<file path="src/rtl/tc_pkg.sv">
`default_nettype none
// ============================================================================
// Module      : tc_pkg
// Description : Shared types and constants for the byte selector / router
//               family. Holds the byte type, the destination select encoding
//               and the default DATA_WIDTH and DEPTH values.
// Revision    : 1.0 - initial release
// ============================================================================
package tc_pkg;

    typedef logic [7:0] byte_t;

    // Destination select encoding, shared with the two-source selector
    localparam logic SEL_X = 1'b0;
    localparam logic SEL_Y = 1'b1;

    localparam int DEFAULT_DATA_WIDTH = 8;
    localparam int DEFAULT_DEPTH      = 2;

endpackage : tc_pkg
`default_nettype wire

</file>
<file path="src/rtl/byte_fifo.sv">
`default_nettype none
// ============================================================================
// Module      : byte_fifo
// Description : Small synchronous FIFO with registered storage, wrapping
//               read/write pointers and an occupancy counter.
//               Ports:
//                 clk, rst      - clock, synchronous active-high reset
//                 i_push/i_data - write request and write data
//                 i_pop         - read request (head entry is consumed)
//                 o_data        - registered head entry
//                 o_full        - occupancy equals DEPTH
//                 o_empty       - occupancy is zero
//               Push while full and pop while empty are ignored. A push into
//               a full FIFO is refused even if a pop happens the same cycle.
// Revision    : 1.0 - initial release
// ============================================================================
module byte_fifo
    import tc_pkg::*;
#(
    parameter int DATA_WIDTH = DEFAULT_DATA_WIDTH,
    parameter int DEPTH      = DEFAULT_DEPTH
) (
    input  logic                  clk,
    input  logic                  rst,
    input  logic                  i_push,
    input  logic [DATA_WIDTH-1:0] i_data,
    input  logic                  i_pop,
    output logic [DATA_WIDTH-1:0] o_data,
    output logic                  o_full,
    output logic                  o_empty
);

    localparam int AW = $clog2(DEPTH);
    localparam int CW = AW + 1;
    localparam logic [CW-1:0] c_FULL_COUNT = CW'(DEPTH);

    logic [DATA_WIDTH-1:0] r_mem [DEPTH];
    logic [AW-1:0]         r_wr_ptr;
    logic [AW-1:0]         r_rd_ptr;
    logic [CW-1:0]         r_count;

    logic w_do_push;
    logic w_do_pop;

    assign o_full    = (r_count == c_FULL_COUNT);
    assign o_empty   = (r_count == '0);
    // Full check uses the registered occupancy, so a same-cycle pop never
    // frees a slot for the push (no pass-through).
    assign w_do_push = i_push && !o_full;
    assign w_do_pop  = i_pop && !o_empty;
    assign o_data    = r_mem[r_rd_ptr];

    always_ff @(posedge clk) begin
        if (rst) begin
            r_wr_ptr <= '0;
            r_rd_ptr <= '0;
            r_count  <= '0;
            // Storage cleared so the head reads as zero after reset
            for (int i = 0; i < DEPTH; i++) begin
                r_mem[i] <= '0;
            end
        end else begin
            if (w_do_push) begin
                r_mem[r_wr_ptr] <= i_data;
                r_wr_ptr        <= r_wr_ptr + AW'(1);
            end
            if (w_do_pop) begin
                r_rd_ptr <= r_rd_ptr + AW'(1);
            end
            case ({w_do_push, w_do_pop})
                2'b10:   r_count <= r_count + CW'(1);
                2'b01:   r_count <= r_count - CW'(1);
                default: r_count <= r_count;
            endcase
        end
    end

endmodule : byte_fifo
`default_nettype wire

</file>
<file path="src/rtl/output_router.sv">
`default_nettype none
// ============================================================================
// Module      : output_router
// Description : Steers one byte stream to two destinations, x (sel 0) and
//               y (sel 1). Each destination has its own FIFO, valid/ready
//               handshake and delivered-byte counter, so a stalled consumer
//               on one side does not block the other side.
//               Ports:
//                 clk, rst                 - clock, sync active-high reset
//                 in_valid/in_ready        - upstream handshake
//                 in_sel/in_data           - destination select and byte
//                 x_valid/x_ready/x_data   - destination x handshake
//                 y_valid/y_ready/y_data   - destination y handshake
//                 x_count/y_count          - bytes delivered since reset
// Revision    : 1.0 - initial release
// ============================================================================
module output_router
    import tc_pkg::*;
#(
    parameter int DATA_WIDTH = DEFAULT_DATA_WIDTH,
    parameter int DEPTH      = DEFAULT_DEPTH,
    parameter int CNT_WIDTH  = 8
) (
    input  logic                  clk,
    input  logic                  rst,
    input  logic                  in_valid,
    output logic                  in_ready,
    input  logic                  in_sel,
    input  logic [DATA_WIDTH-1:0] in_data,
    output logic                  x_valid,
    input  logic                  x_ready,
    output logic [DATA_WIDTH-1:0] x_data,
    output logic                  y_valid,
    input  logic                  y_ready,
    output logic [DATA_WIDTH-1:0] y_data,
    output logic [CNT_WIDTH-1:0]  x_count,
    output logic [CNT_WIDTH-1:0]  y_count
);

    logic w_x_full;
    logic w_x_empty;
    logic w_y_full;
    logic w_y_empty;
    logic w_x_push;
    logic w_y_push;
    logic w_x_pop;
    logic w_y_pop;

    logic [CNT_WIDTH-1:0] r_x_count;
    logic [CNT_WIDTH-1:0] r_y_count;

    // Ready depends only on the select and the registered full flags; the
    // consumer readies never reach in_ready.
    assign in_ready = (in_sel == SEL_X) ? !w_x_full : !w_y_full;

    assign w_x_push = in_valid && in_ready && (in_sel == SEL_X);
    assign w_y_push = in_valid && in_ready && (in_sel == SEL_Y);

    assign x_valid  = !w_x_empty;
    assign y_valid  = !w_y_empty;
    assign w_x_pop  = x_valid && x_ready;
    assign w_y_pop  = y_valid && y_ready;

    byte_fifo #(
        .DATA_WIDTH (DATA_WIDTH),
        .DEPTH      (DEPTH)
    ) u_fifo_x (
        .clk     (clk),
        .rst     (rst),
        .i_push  (w_x_push),
        .i_data  (in_data),
        .i_pop   (w_x_pop),
        .o_data  (x_data),
        .o_full  (w_x_full),
        .o_empty (w_x_empty)
    );

    byte_fifo #(
        .DATA_WIDTH (DATA_WIDTH),
        .DEPTH      (DEPTH)
    ) u_fifo_y (
        .clk     (clk),
        .rst     (rst),
        .i_push  (w_y_push),
        .i_data  (in_data),
        .i_pop   (w_y_pop),
        .o_data  (y_data),
        .o_full  (w_y_full),
        .o_empty (w_y_empty)
    );

    // Delivered-byte counters wrap naturally at 2^CNT_WIDTH
    always_ff @(posedge clk) begin
        if (rst) begin
            r_x_count <= '0;
            r_y_count <= '0;
        end else begin
            if (w_x_pop) begin
                r_x_count <= r_x_count + CNT_WIDTH'(1);
            end
            if (w_y_pop) begin
                r_y_count <= r_y_count + CNT_WIDTH'(1);
            end
        end
    end

    assign x_count = r_x_count;
    assign y_count = r_y_count;

endmodule : output_router
`default_nettype wire

</file>
<file path="config.mk">
export PLATFORM = ihp-sg13g2
export DESIGN_NAME = output_router
export DESIGN_NICKNAME = d
export VERILOG_FILES = /design/src/rtl/tc_pkg.sv /design/src/rtl/byte_fifo.sv /design/src/rtl/output_router.sv
export SDC_FILE = /design/constraint.sdc
export NUM_CORES = 1
export LEC_CHECK = 0
export BUFFER_PORTS_ARGS = -buffer_cell sg13g2_buf_2
export CORE_ASPECT_RATIO = 1.4
export CORE_MARGIN = 35
export CORE_UTILIZATION = 51
export DETAILED_ROUTE_END_ITERATION = 16
export PLACE_DENSITY = 0.81
export SLEW_MARGIN = 5
export SYNTH_ARGS = -nofsm -noshare
export SYNTH_HDL_FRONTEND = slang
export SYNTH_SLANG_ARGS = --single-unit
</file>
<file path="constraint.sdc">
create_clock -name clk -period 0.9 [get_ports clk]
set_input_delay 0.18 -clock clk [delete_from_list [all_inputs] [get_ports clk]]
set_output_delay 0.18 -clock clk [all_outputs]
set_load 0.02 [all_outputs]
</file>
## After elaboration in Yosys (flattened, before gate mapping)

Memory sizes are Yosys's and may differ from the RTL's. A register that Yosys moved wholly into a read port is not among the register bits.
Index checks and enable logic that the tools add are counted.

| storage, ports and cells | value |
|---|---|
| register bits after elaboration | 24 |
| memory bits (writable) | 32 |
| bits of input ports | 14 |
| memories kept | 2 |

Memories:

| name | depth | bits a word | rd ports | clocked after memory_dff | wr ports | RTL line | source |
|---|---|---|---|---|---|---|---|
| u_fifo_x.r_mem | 2 | 8 | 1 | 1 | 2 | byte_fifo.sv:37 | `logic [DATA_WIDTH-1:0] r_mem [DEPTH];` |
| u_fifo_y.r_mem | 2 | 8 | 1 | 1 | 2 | byte_fifo.sv:37 |  |

| operators by class | value |
|---|---|
| add/subtract/negate cells | 10 |
| eq/ne operators | 6 |
| multiplexer cells | 21 |
| bitwise logic cells | 1 |
| reduce and logical (&&, ||, !) cells | 19 |

Operators with widths:

| cell | number |
|---|---|
| 2-to-1 mux 1 bit | 17 |
| adder 8 x 1 -> 8 bit, second input constant | 2 |
| 2-to-1 mux 8 bit | 2 |
| OR reduction 8 bit | 2 |
| logical AND 1 bit | 9 |
| equality test 2 bit, second input constant | 4 |
| case mux 2 bit (2 select lines) | 2 |
| adder 1 bit, second input constant | 4 |
| adder 2 x 1 -> 2 bit, second input constant | 2 |
| equality test 2 x 1 -> 1 bit, second input constant | 2 |
| zero test 1 bit | 4 |
| zero test 2 bit | 2 |
| nonzero test 2 bit | 2 |
| subtractor 2 x 1 -> 2 bit, second input constant | 2 |
| NOT 1 bit | 1 |

## Depth between registers and ports, before layout

Gate-level depths: netlist of the first run.

| depth | value |
|---|---|
| depth in word-level cells | 11 |
| mapped depth | 6 |
| gate-level depth less buffers | 4 |

## Hierarchy

From an unflattened synthesis of the first run, not the netlist that was laid out.

| second synthesis, totals | value |
|---|---|
| cell total of the unflattened synthesis | 282 |
| area total of the unflattened synthesis | 5399.7 sq um |

By module, submodules not included:

| module | instances | cells an instance | area each (sq um) | seq. area each (sq um) |
|---|---|---|---|---|
| byte_fifo | 2 | 99 | 1974.1 | 1028.8 |
| output_router | 1 | 84 | 1451.5 | 783.8 |

## Worst setup path before layout of the first run

OpenSTA, ideal clock, no wires.

| timing path | value |
|---|---|
| path type | flip-flop to flip-flop |
| start | register r_y_count[1] (netlist: y_count[1]) |
| end | register r_y_count[7] (netlist: y_count[7]) |
| setup time | 0.124 ns |
| arrival time | 0.784 ns |
| slack | -0.008 ns |
| cell stages (with the launch flop) | 5 |
| path buffers | 0 |
| cells stage by stage | dfrbpq_1 -> nand3_1 -> nor4_1 -> xnor2_1 -> nor2_1 |

| between the ends | value |
|---|---|
| cells in the longest elaborated chain, start to end | 1 |

Ends and longest elaborated chain:

| element | RTL line | source |
|---|---|---|
| start, declared | output_router.sv:50 | `logic [CNT_WIDTH-1:0] r_y_count;` |
| start signal, assigned | output_router.sv:102 | `r_y_count <= r_y_count + CNT_WIDTH'(1);` |
| adder 8 x 1 -> 8 bit | output_router.sv:102 |  |

Every way passes these cells.
A chain may end at the register's enable or synchronous reset.

## Worst setup path in the final report of the first run

| timing path | value |
|---|---|
| start | register u_fifo_x.r_count[1] |
| end | output in_ready |

| between the ends | value |
|---|---|
| cells in the longest elaborated chain, start to end | 3 |

Ends and longest elaborated chain:

| element | RTL line | source |
|---|---|---|
| start, declared | byte_fifo.sv:40 | `logic [CW-1:0] r_count;` |
| start signal, assigned | byte_fifo.sv:71 | `2'b10: r_count <= r_count + CW'(1);` |
| start signal, assigned | byte_fifo.sv:72 | `2'b01: r_count <= r_count - CW'(1);` |
| start signal, assigned | byte_fifo.sv:73 | `default: r_count <= r_count;` |
| equality test 2 bit | byte_fifo.sv:45 | `assign o_full = (r_count == c_FULL_COUNT);` |
| zero test 1 bit | output_router.sv:54 | `assign in_ready = (in_sel == SEL_X) ? !w_x_full : !w_y_full;` |
| 2-to-1 mux 1 bit | output_router.sv:54 |  |
| end, declared | output_router.sv:27 | `output logic in_ready,` |

Every way passes these cells.

==> key figures, run 1 <==
Setup path
  – Worst Path Max Fanout: 3
  – WP depth: 4
  – Critical Path Max Stage Delay: about 0.18 ns
  – Slowest CP cell: dfrbpq_2
  – WP buf/inv: 2
  – Reg2reg path depth: 7
  – Cell family with most CP delay: buffers and inverters
  – CP Data Required Time: 0.72 ns
  – RR Endpoint: y_count[7]
  – Worst setup path class: register to output pin
  – Worst EP arrival: 0.89 ns
  – Crit path launch type: register
  – Worst setup path endpoint: in_ready
  – Cell chain of the critical path: nor2b_2, buf_2, a21oi_2, buf_8
  – Reg2Reg Setup Slack: -0.10 ns
  – Reg-to-reg startpoint: u_fifo_y.r_count[0]
  – Worst Setup End Kind: output pin
  – Crit. Startpoint: u_fifo_x.r_count[1]

Run status
  – Failing checks: fanout limit, setup timing
  – Status: finished, violations left

Detailed routing
  – Via-to-Cell Ratio: approximately 5.0
  – Initial DRC Count: around 110
  – Pre-Repair DR Iteration Count: 4
  – Vias: 2352
  – DR WL/cell: 22.5 µm
  – Post-Route WL: 10500 µm
  – DRC: 0
  – Antenna Nets Post-Route: 0

Layout
  – Ant. Diodes: 0
  – Fin cells: 468
  – Layout cell share with drive strength beyond 1: 0.335
  – Layout Nets: 478
  – P&R area growth vs syn: 43.7%

Hold path
  – Worst min-delay path category: input port to register
  – Hold Path Depth: 3

Power and ir drop
  – P_leak: 200 nW
  – Maximum VDD drop: 12.6 mV
  – Ratio of total power to cell area: around 840 nW/µm²

Floorplan
  – N_taps: 0
  – Die Ht: 189 µm
  – Core box area: 9630 µm²
  – Initial Utilization: 0.537
  – Chip Width: 155 µm
  – DIE AREA: between 20000 and 30000 µm²
  – I/O pin total: 49
  – Std cell rows: 30

Logic synthesis
  – Netlist cell types: 28
  – Synth Instances: 296
  – Mapped Area: 5180 µm²
  – Top cell type's share of synthesized area: 0.549
  – Synth Warn #: 1
  – Syn_area_per_cell: 17.5 µm²
  – Synthesized flop and latch total: 58
  – Cell taking the most area after synthesis: dfrbpq_1
  – Top cells by area, synth: dfrbpq_1 (55%), mux2_1 (8.8%), o21ai_1 (5.8%), xnor2_1 (4.8%), nand2_1 (4.3%)
  – Sequential-to-total area share from yosys stat: 0.549
  – Primary FF master, synth: dfrbpq_1

GRT
  – Initial antenna violation count: 0
  – Largest net degree at the start of global routing: 17
  – Vias in the first global route: approximately 2500
  – GRT Overall Usage: 0.0482
  – First-pass GRT wire length: ~16000 µm
  – Gr ovfl total: 0

Clock tree
  – CTS clk-pin slew, worst paths: 0.03 ns
  – Clk Latency, worst-skew pair: 0.33 ns
  – Clk sink count: just under 60
  – Root Buffer: buf_4
  – Htree depth: 4
  – CTS tree: done
  – Num CTS Buffers: 17
  – Clk buf depth: 2
  – Hold_buf cts: 0

STA
  – Slew margin rel.: 0.911
  – Max Clk Rate: 935 MHz
  – Max-fanout violation count: 1
  – Final setup viols: 38
  – Final Slew Violations: 0
  – Slew @ Worst Pin: 0.224 ns
  – Worst Skew: ~0.0032 ns
  – Final WS setup: -0.169 ns
  – Final worst path period share: 1.19
  – Final Hold Vio Count: 0
  – Final worst path period need: 1.07 ns
  – Fin Hold WS: 0.0478 ns
  – RSZ-0062 raised after global routing: true

Placement
  – Port bufs: 48
  – RePlAce Congestion: 0.530
  – Hpwl dp: 7780 µm
  – Placed cells: 430

Run
  – MaxCap Viol Count: 0
[where the power goes]
group / total (mW) / switching (mW) / internal (mW)
registers: 3.64 / 0.0325 / 3.60
clock network: 2.10 / 0.749 / 1.35
logic: 0.519 / 0.261 / 0.258
[repair_timing]
item / in CTS / in global routing
setup endpoints to repair: 35 / 79
setup buffers: 16 / 5
resized for setup: 50 / 48
gates cloned: 0 / 0
hold endpoints to repair: 0 / 0
pin swaps: 17 / 25
[per-layer routing]
metal / track usage / wire length (µm)
Metal5: 0 / 0
Metal4: 0.000593 / 238
Metal3: 0.0708 / 4140
Metal2: 0.127 / 6140
[worst min path at each step]
stage / end / startpoint / slack (ns)
final: u_fifo_y.r_mem[1][3] / in_data[3] / 0.05
after global routing: u_fifo_y.r_mem[1][4] / in_data[4] / 0.03
after CTS: u_fifo_y.r_mem[1][3] / in_data[3] / 0.03
after detailed placement: u_fifo_y.r_mem[1][3] / u_fifo_y.r_mem[1][3] / 0.29
after global placement: u_fifo_y.r_mem[1][3] / u_fifo_y.r_mem[1][3] / 0.29
after floorplan: u_fifo_x.r_mem[0][0] / in_data[0] / 0.28
[tightest hold or removal path: cells and delay by family]
family / cells / cell delay [ns]
buffers and inverters: 1 / 0.08
AND/OR/NAND/NOR: 1 / 0.04
AO/OA/AOI/OAI: 1 / 0.04
[cell families (layout without fill, tap and decap cells)]
kind of cell / after synthesis / in the layout / synth area share
multiplexers: 25 / 25 / 0.0876
XOR/XNOR: 19 / 19 / 0.0533
other: 1 / 58 / 0.00140
AO/OA/AOI/OAI: 38 / 38 / 0.0676
AND/OR/NAND/NOR: 114 / 114 / 0.189
flip-flops: 58 / 58 / 0.549
buffers and inverters: 41 / 156 / 0.0522
[cells in the mapped netlist, types with 4 or more instances]
library cell and n:
buf_2 5, o21ai_1 33, a21oi_1 4, nor2_1 31, nor4_1 4, nand2_1 31
inv_1 29, nor2b_1 20, mux2_1 25, dfrbpq_1 58, nor3_1 8, xnor2_1 17
buf_1 6
[state kept, by name, summed over array words and instances (netlist names), 2 cells and up, named ones only]
| register | flops |
|---|---|
| u_fifo_x.r_mem | 16 |
| u_fifo_y.r_mem | 16 |
| u_fifo_y.r_count | 2 |
| y_count | 8 |
| u_fifo_x.r_count | 2 |
| x_count | 8 |
[through the flow]
step	setup WS [ns]	area [µm²]	utilization	TNS (ns)	power (mW)
global route	-0.220	7440	0.773	-6.47	6.44
global placement	-0.0321	6280	0.652	-0.432	4.06
detailed placement	-0.0822	6280	0.652	-1.21	4.07
CTS	-0.182	7110	0.738	-3.37	6.24
finish	-0.169	7440	0.773	-3.71	6.26
floorplan	-0.00122	5590	-	-0.00122	3.90
[final cells by class]
cell class	instances	area, µm²
clock buffers	17	392
clock inverters	6	32.7
fillers	385	2190
inverters	29	158
multi-input cells	196	2260
flip-flops and latches	58	2860
tie cells	58	421
repair buffers	104	1320
[layout by cell type (no fill, tap or decap), types with 20 or more instances in the layout]
cell	n
tiehi	58
buf_2	53
dfrbpq_1	48
buf_8	44
inv_1	35
o21ai_1	33
nor2_1	26
mux2_1	25
nand2_2	23
buf_1	21
nor2b_1	20
Note: power is estimated with default switching activity, not from simulation.
==> inputs of run 2 (changes only) <==
- PLACE_DENSITY: 0.81 -> 0.88
==> run 2 against run 1 <==
  * Flip-flop and latch count stayed put
  * Worst hold slack worse by 0.0081 ns
  * Largest power group unchanged
  * Clock power hardly changed
  * Sequential power hardly changed
  * The flow still finishes with violations (fanout limit, setup timing)
==> key figures, run 2 (synthesized netlist as in run 1, its figures left out) <==
Hold path
  – Hold Path Depth: 3 (unchanged)
  – HP Start: in_data[4]
  – Worst min-delay path category: input port to register
  – WHS Endpoint: u_fifo_y.r_mem[1][4]

Detailed routing
  – DR WL/cell: 25.3 µm (+13%)
  – Pre-Repair DR Iteration Count: 4 (unchanged)
  – Antenna Nets Post-Route: 0 (unchanged)
  – Via-to-Cell Ratio: 5.27 (+4.8%)
  – Post-Route WL: 11800 µm (+12%)
  – Vias: 2454 (+4.3%)
  – DRC: 0 (unchanged)
  – Initial DRC Count: 161 (+42%)

STA
  – Slew margin rel.: 0.920 (+0.00884)
  – Worst Skew: 0.00368 ns (+0.000526 ns)
  – Setup TNS Final: -3.33 ns (+0.386 ns)
  – Final Hold Vio Count: 0 (unchanged)
  – Final worst path period need: 1.10 ns (+0.0256 ns)
  – Max-fanout violation count: 1 (unchanged)
  – RSZ-0062 raised after global routing: true
  – Final setup viols: 36 (-5.3%)
  – Fin Hold WS: 0.0397 ns (-0.00812 ns)
  – Slew @ Worst Pin: 0.202 ns (-0.0222 ns)
  – Final Slew Violations: 0 (unchanged)
  – Final worst path period share: 1.22 (+0.0284)
  – Final WS setup: -0.195 ns (-0.0256 ns)
  – Max Clk Rate: 913 MHz (-2.3%)

Clock tree
  – Root Buffer: buf_4
  – CTS clk-pin slew, worst paths: 0.03 ns (about the same)
  – Num CTS Buffers: 17 (unchanged)
  – Clk sink count: 58 (unchanged)
  – Clk Latency, worst-skew pair: 0.33 ns (about the same)
  – Htree depth: 4 (unchanged)
  – CTS tree: done
  – Clk buf depth: 2 (unchanged)
  – Hold_buf cts: 0 (unchanged)

Placement
  – RePlAce Congestion: 0.501 (-5.4%)
  – Hpwl dp: 7680 µm (-1.3%)
  – Port bufs: 48 (unchanged)
  – Worst slack at placement: -0.0806 ns (+0.00163 ns)

Layout
  – Biggest regs: u_fifo_x.r_mem: 16 flops, u_fifo_y.r_mem: 16 flops
  – Layout Nets: 476 (-0.42%)
  – Core Util, Final: 0.767 (-0.00509)
  – P&R area growth vs syn: 42.8%
  – Commonest non-fill, non-tap cell in the layout: tiehi
  – Most frequent cells in the layout: tiehi (58), buf_8 (46), dfrbpq_1 (45), buf_2 (44), inv_1 (35)
  – Ant. Diodes: 0 (unchanged)
  – Fillers: 374 (-2.9%)
  – Layout cell share with drive strength beyond 1: 0.305 (-0.0307)

Floorplan
  – N_taps: 0 (unchanged)
  – DIE AREA: 29400 µm² (unchanged)
  – Core box area: 9630 µm² (unchanged)
  – Die Ht: 189 µm (unchanged)
  – Std cell rows: 30 (unchanged)
  – Chip Width: 155 µm (unchanged)
  – Initial Utilization: 0.537 (unchanged)
  – I/O pin total: 49 (unchanged)

Power and ir drop
  – Clock Power Share: 0.339 (+0.003)
  – Maximum VDD drop: 8.04 mV (-36%)
  – Sw power: 1.07 mW (+2.2%)
  – Ratio of total power to cell area: 849 nW/µm² (+0.92%)
  – Seq pwr share: 0.580 (about the same)
  – Int Pwr: 5.21 mW (-0.14%)
  – Combinational fraction of design power: 0.081 (-0.002)
  – P_leak: 205 nW (+2.8%)
  – Sw Ratio: 0.170 (+0.00329)

Setup path
  – Worst setup path class: register to output pin
  – Crit path launch type: register
  – Reg2reg path depth: 6 (-1)
  – Worst Setup End Kind: output pin
  – RR Endpoint: y_count[6]
  – Worst EP arrival: 0.92 ns (+0.03 ns)
  – CP Data Required Time: 0.72 ns (about the same)
  – Worst Path Max Fanout: 3 (unchanged)
  – Reg2Reg Setup Slack: -0.06 ns (+0.04 ns)
  – Reg-to-reg startpoint: u_fifo_y.r_count[0]

Run status
  – Failing checks: fanout limit, setup timing
  – Status: finished, violations left

GRT
  – Gr ovfl total: 0 (unchanged)
  – First-pass GRT wire length: 16500 µm (+3.2%)
  – Largest net degree at the start of global routing: 17 (unchanged)
  – GRT Overall Usage: 0.0506 (+0.00236)
  – Initial antenna violation count: 0 (unchanged)
  – Vias in the first global route: 2470 (-0.081%)

Run
  – MaxCap Viol Count: 0 (unchanged)
-- run 2: cell count changes in the layout (fill, tap and decap cells not counted), sizes merged --
cell,before,now
buf,121,119
-- run 2: worst max path at each step --
stage	from	to	slack (ns)	cells past startpoint
2_1_floorplan	y_count[1]	y_count[7]	-0.001	4
3_3_place_gp	rst	u_fifo_x.r_mem[1][6]	-0.03	5
6_report	u_fifo_x.r_count[1]	in_ready	-0.20	4
5_1_grt	u_fifo_x.r_count[1]	in_ready	-0.27	4
3_5_place_dp	in_valid	u_fifo_y.r_mem[1][3]	-0.08	5
4_1_cts	register	y_data[3]	-0.19	3
-- run 2: critical path, stage by stage, from the launching register on --
cell,delay (ns)
dfrbpq_2,0.19
nor2b_2,0.14
buf_8,0.10
a21oi_2,0.06
buf_8,0.09
-- run 2: repair_timing --
action	CTS	global route
resized for setup	36	47
setup buffers	10	14
pin swaps	9	23
setup endpoints to repair	24	80
-- run 2: cell type report --
cell class                 instances  area [µm²]  share of cell area
clock inverter                     6        32.7             0.00442
inverter                          29         158              0.0213
timing repair buffer             102        1330               0.180
tie                               58         421              0.0569
multi-input combinational        196        2190               0.297
sequential                        58        2860               0.387
clock buffer                      17         392              0.0530
-- run 2: power by group through the flow --
stage	logic, mW	clock network [mW]	registers, mW
floorplan	0.241	0	3.66
global placement	0.396	0	3.66
detailed placement	0.408	0	3.66
CTS	0.452	2.14	3.63
global route	0.560	2.26	3.64
finish	0.511	2.12	3.64
-- run 2: per-layer routing --
metal   part of all wire  global-route usage  routed length (µm)  vias to the layer above
Metal1                 -                   -                   -                     1283
Metal2              0.59               0.136                6910                     1097
Metal3              0.37              0.0723                4390                       74
Metal4             0.043                   0                 509                        0
Metal5                 0                   0                   0                        -
-- run 2: metrics by stage --
| stage | instance area, µm² | instances | power [mW] |
|---|---|---|---|
| after floorplan | 5590 | 353 | 3.90 |
| after global placement | 6250 | 423 | 4.05 |
| after detailed placement | 6250 | 423 | 4.07 |
| after CTS | 6970 | 456 | 6.23 |
| after global routing | 7390 | 466 | 6.47 |
| final | 7390 | 466 | 6.27 |
==> inputs of run 3 (changes only) <==
- CORE_UTILIZATION: 51 -> 56
- PLACE_DENSITY: 0.88 -> 0.91
- clock period: 0.9 -> 1.2 ns (I/O delays scaled with it)
==> run 3 against run 2 <==
  * The run ends with fanout limit unresolved
  * Non-clock buffer count down 36
  * Sequential power decreased by 25%
  * Utilization shrank 3.6 points
  * Wire length down 15%
  * Flip-flop and latch count unchanged
  * Die area decreased by 5.3%
  * Largest cell class unchanged
  * Largest power group unchanged
==> key figures, run 3 (synthesized netlist as in run 1, its figures left out) <==
Setup path
  – Reg2reg path depth: 5 (-1)
  – RR Endpoint: u_fifo_x.r_mem[0][3]
  – Reg-to-reg startpoint: u_fifo_x.r_count[1]
  – Cell chain of the critical path: buf_4, nand2_1, o21ai_1, buf_2
  – Worst Setup End Kind: output pin
  – Crit path launch type: register
  – Reg2Reg Setup Slack: 0.14 ns (+0.20 ns)
  – Critical Path Max Stage Delay: 0.21 ns (+0.02 ns)
  – CP Data Required Time: 0.96 ns (+0.24 ns)
  – Slowest CP cell: dfrbpq_2
  – Cell family with most CP delay: buffers and inverters
  – WP buf/inv: 2 (unchanged)
  – Worst EP arrival: 0.90 ns (-0.02 ns)
  – Worst setup path class: register to output pin
  – Worst setup path endpoint: x_data[5]
  – Worst Path Max Fanout: 6 (+3)
  – WP depth: 4 (unchanged)

Hold path
  – HP Start: in_data[5]
  – Worst min-delay path category: input port to register

Layout
  – P&R area growth vs syn: 25.5%
  – Fin area: 6500 µm² (-12%)
  – Fin cells: 430 (-7.7%)
  – Core Util, Final: 0.731 (-0.0363)
  – Ant. Diodes: 0 (unchanged)
  – Layout cell share with drive strength beyond 1: 0.188 (-0.116)
  – Layout Nets: 440 (-7.6%)
  – Biggest regs: u_fifo_x.r_mem: 16 flops, u_fifo_y.r_mem: 16 flops
  – Most frequent cells in the layout: tiehi (58), dfrbpq_1 (53), buf_2 (49), inv_1 (35), o21ai_1 (33)
  – Commonest non-fill, non-tap cell in the layout: tiehi

Placement
  – Worst slack at placement: 0.149 ns (+0.230 ns)
  – Hpwl dp: 7810 µm (+1.7%)
  – Placed cells: 403 (-4.7%)
  – DP Area: 6020 µm² (-3.7%)
  – Port bufs: 48 (unchanged)
  – RePlAce Congestion: 0.520 (+3.7%)

Floorplan
  – Die Ht: 184 µm (-2.9%)
  – DIE AREA: 27800 µm² (-5.3%)
  – Core box area: 8890 µm² (-7.7%)
  – Initial Utilization: 0.582 (+0.0449)
  – N_taps: 0 (unchanged)
  – I/O pin total: 49 (unchanged)
  – Chip Width: 151 µm (-2.5%)
  – Std cell rows: 29 (-3.3%)

STA
  – Fin Hold WS: 0.0957 ns (+0.0560 ns)
  – Slew margin rel.: 0.897 (-0.0222)
  – Setup TNS Final: 0 ns (+3.33 ns)
  – Worst Skew: 0.00548 ns (+0.00180 ns)
  – Max-fanout violation count: 1 (unchanged)
  – Final Hold Vio Count: 0 (unchanged)
  – Final Slew Violations: 0 (unchanged)
  – RSZ-0062 raised after global routing: true
  – Final WS setup: 0.0568 ns (+0.252 ns)
  – Slew @ Worst Pin: 0.257 ns (+0.0556 ns)
  – Final worst path period share: 0.953
  – Final worst path period need: 1.14 ns
  – Max Clk Rate: 875 MHz
  – Final setup viols: 0 (-100%)

GRT
  – Vias in the first global route: 2223 (-10%)
  – Largest net degree at the start of global routing: 17 (unchanged)
  – Gr ovfl total: 0 (unchanged)
  – GRT Overall Usage: 0.0507 (+0.000143)
  – First-pass GRT wire length: 15300 µm (-6.8%)
  – Initial antenna violation count: 0 (unchanged)

Power and ir drop
  – Maximum VDD drop: 5.03 mV (-37%)
  – Pwr Total: 4.59 mW (-27%)
  – Ratio of total power to cell area: 705 nW/µm² (-17%)
  – P_leak: 181 nW (-12%)

Detailed routing
  – Antenna Nets Post-Route: 0 (unchanged)
  – Post-Route WL: 10100 µm (-15%)
  – Initial DRC Count: 150 (-6.8%)
  – Pre-Repair DR Iteration Count: 4 (unchanged)
  – DR WL/cell: 23.4 µm (-7.6%)
  – Vias: 2203 (-10%)
  – Via-to-Cell Ratio: 5.12 (-2.7%)
  – DRC: 0 (unchanged)

Clock tree
  – Htree depth: 4 (unchanged)
  – Clk buf depth: 2 (unchanged)
  – Root Buffer: buf_4
  – Clk Latency, worst-skew pair: 0.34 ns (about the same)
  – Num CTS Buffers: 17 (unchanged)
  – CTS clk-pin slew, worst paths: 0.03 ns (about the same)
  – Clk sink count: 58 (unchanged)
  – CTS tree: done

Run status
  – Status: finished, violations left
  – Failing checks: fanout limit

Run
  – MaxCap Viol Count: 0 (unchanged)
## run 3: power by group
part	internal [mW]	switching (mW)	total, mW
clock	1.02	0.556	1.57
combinational	0.116	0.164	0.281
sequential	2.70	0.0298	2.73
## run 3: worst min path at each step
stage | end | slack (ns) | depth (start not counted)
finish | u_fifo_x.r_mem[0][5] | 0.1 | 3
global route | u_fifo_y.r_mem[1][5] | 0.08 | 3
CTS | u_fifo_x.r_mem[0][5] | 0.08 | 3
detailed placement | u_fifo_y.r_mem[1][5] | 0.29 | 2
global placement | u_fifo_y.r_mem[1][7] | 0.29 | 2
floorplan | u_fifo_y.r_mem[1][0] | 0.28 | 2
## run 3: per-layer routing
layer / part of all wire / track usage / wire (µm)
Metal5: 0 / 0 / 0
Metal2: 0.59 / 0.138 / 5940
Metal3: 0.39 / 0.0728 / 3920
Metal4: 0.020 / 0 / 203
## run 3: area by class of cell
| cell class | instances | area [µm²] |
|---|---|---|
| repair buffers | 66 | 582 |
| multi-input cells | 196 | 2060 |
| clock buffers | 17 | 392 |
| clock inverters | 6 | 32.7 |
| fillers | 438 | 2390 |
| flip-flops and latches | 58 | 2850 |
| inverters | 29 | 158 |
| tie cells | 58 | 421 |
## run 3: what timing repair did
item	in CTS	in global routing
gates resized for setup	5	5
endpoints found under the setup margin	15	8
setup buffers	2	2
hold buffers	0	0
## run 3: worst min-delay path: stages
cell and delay [ns]:
buf_2 0.08, nand2_1 0.04, o21ai_1 0.04
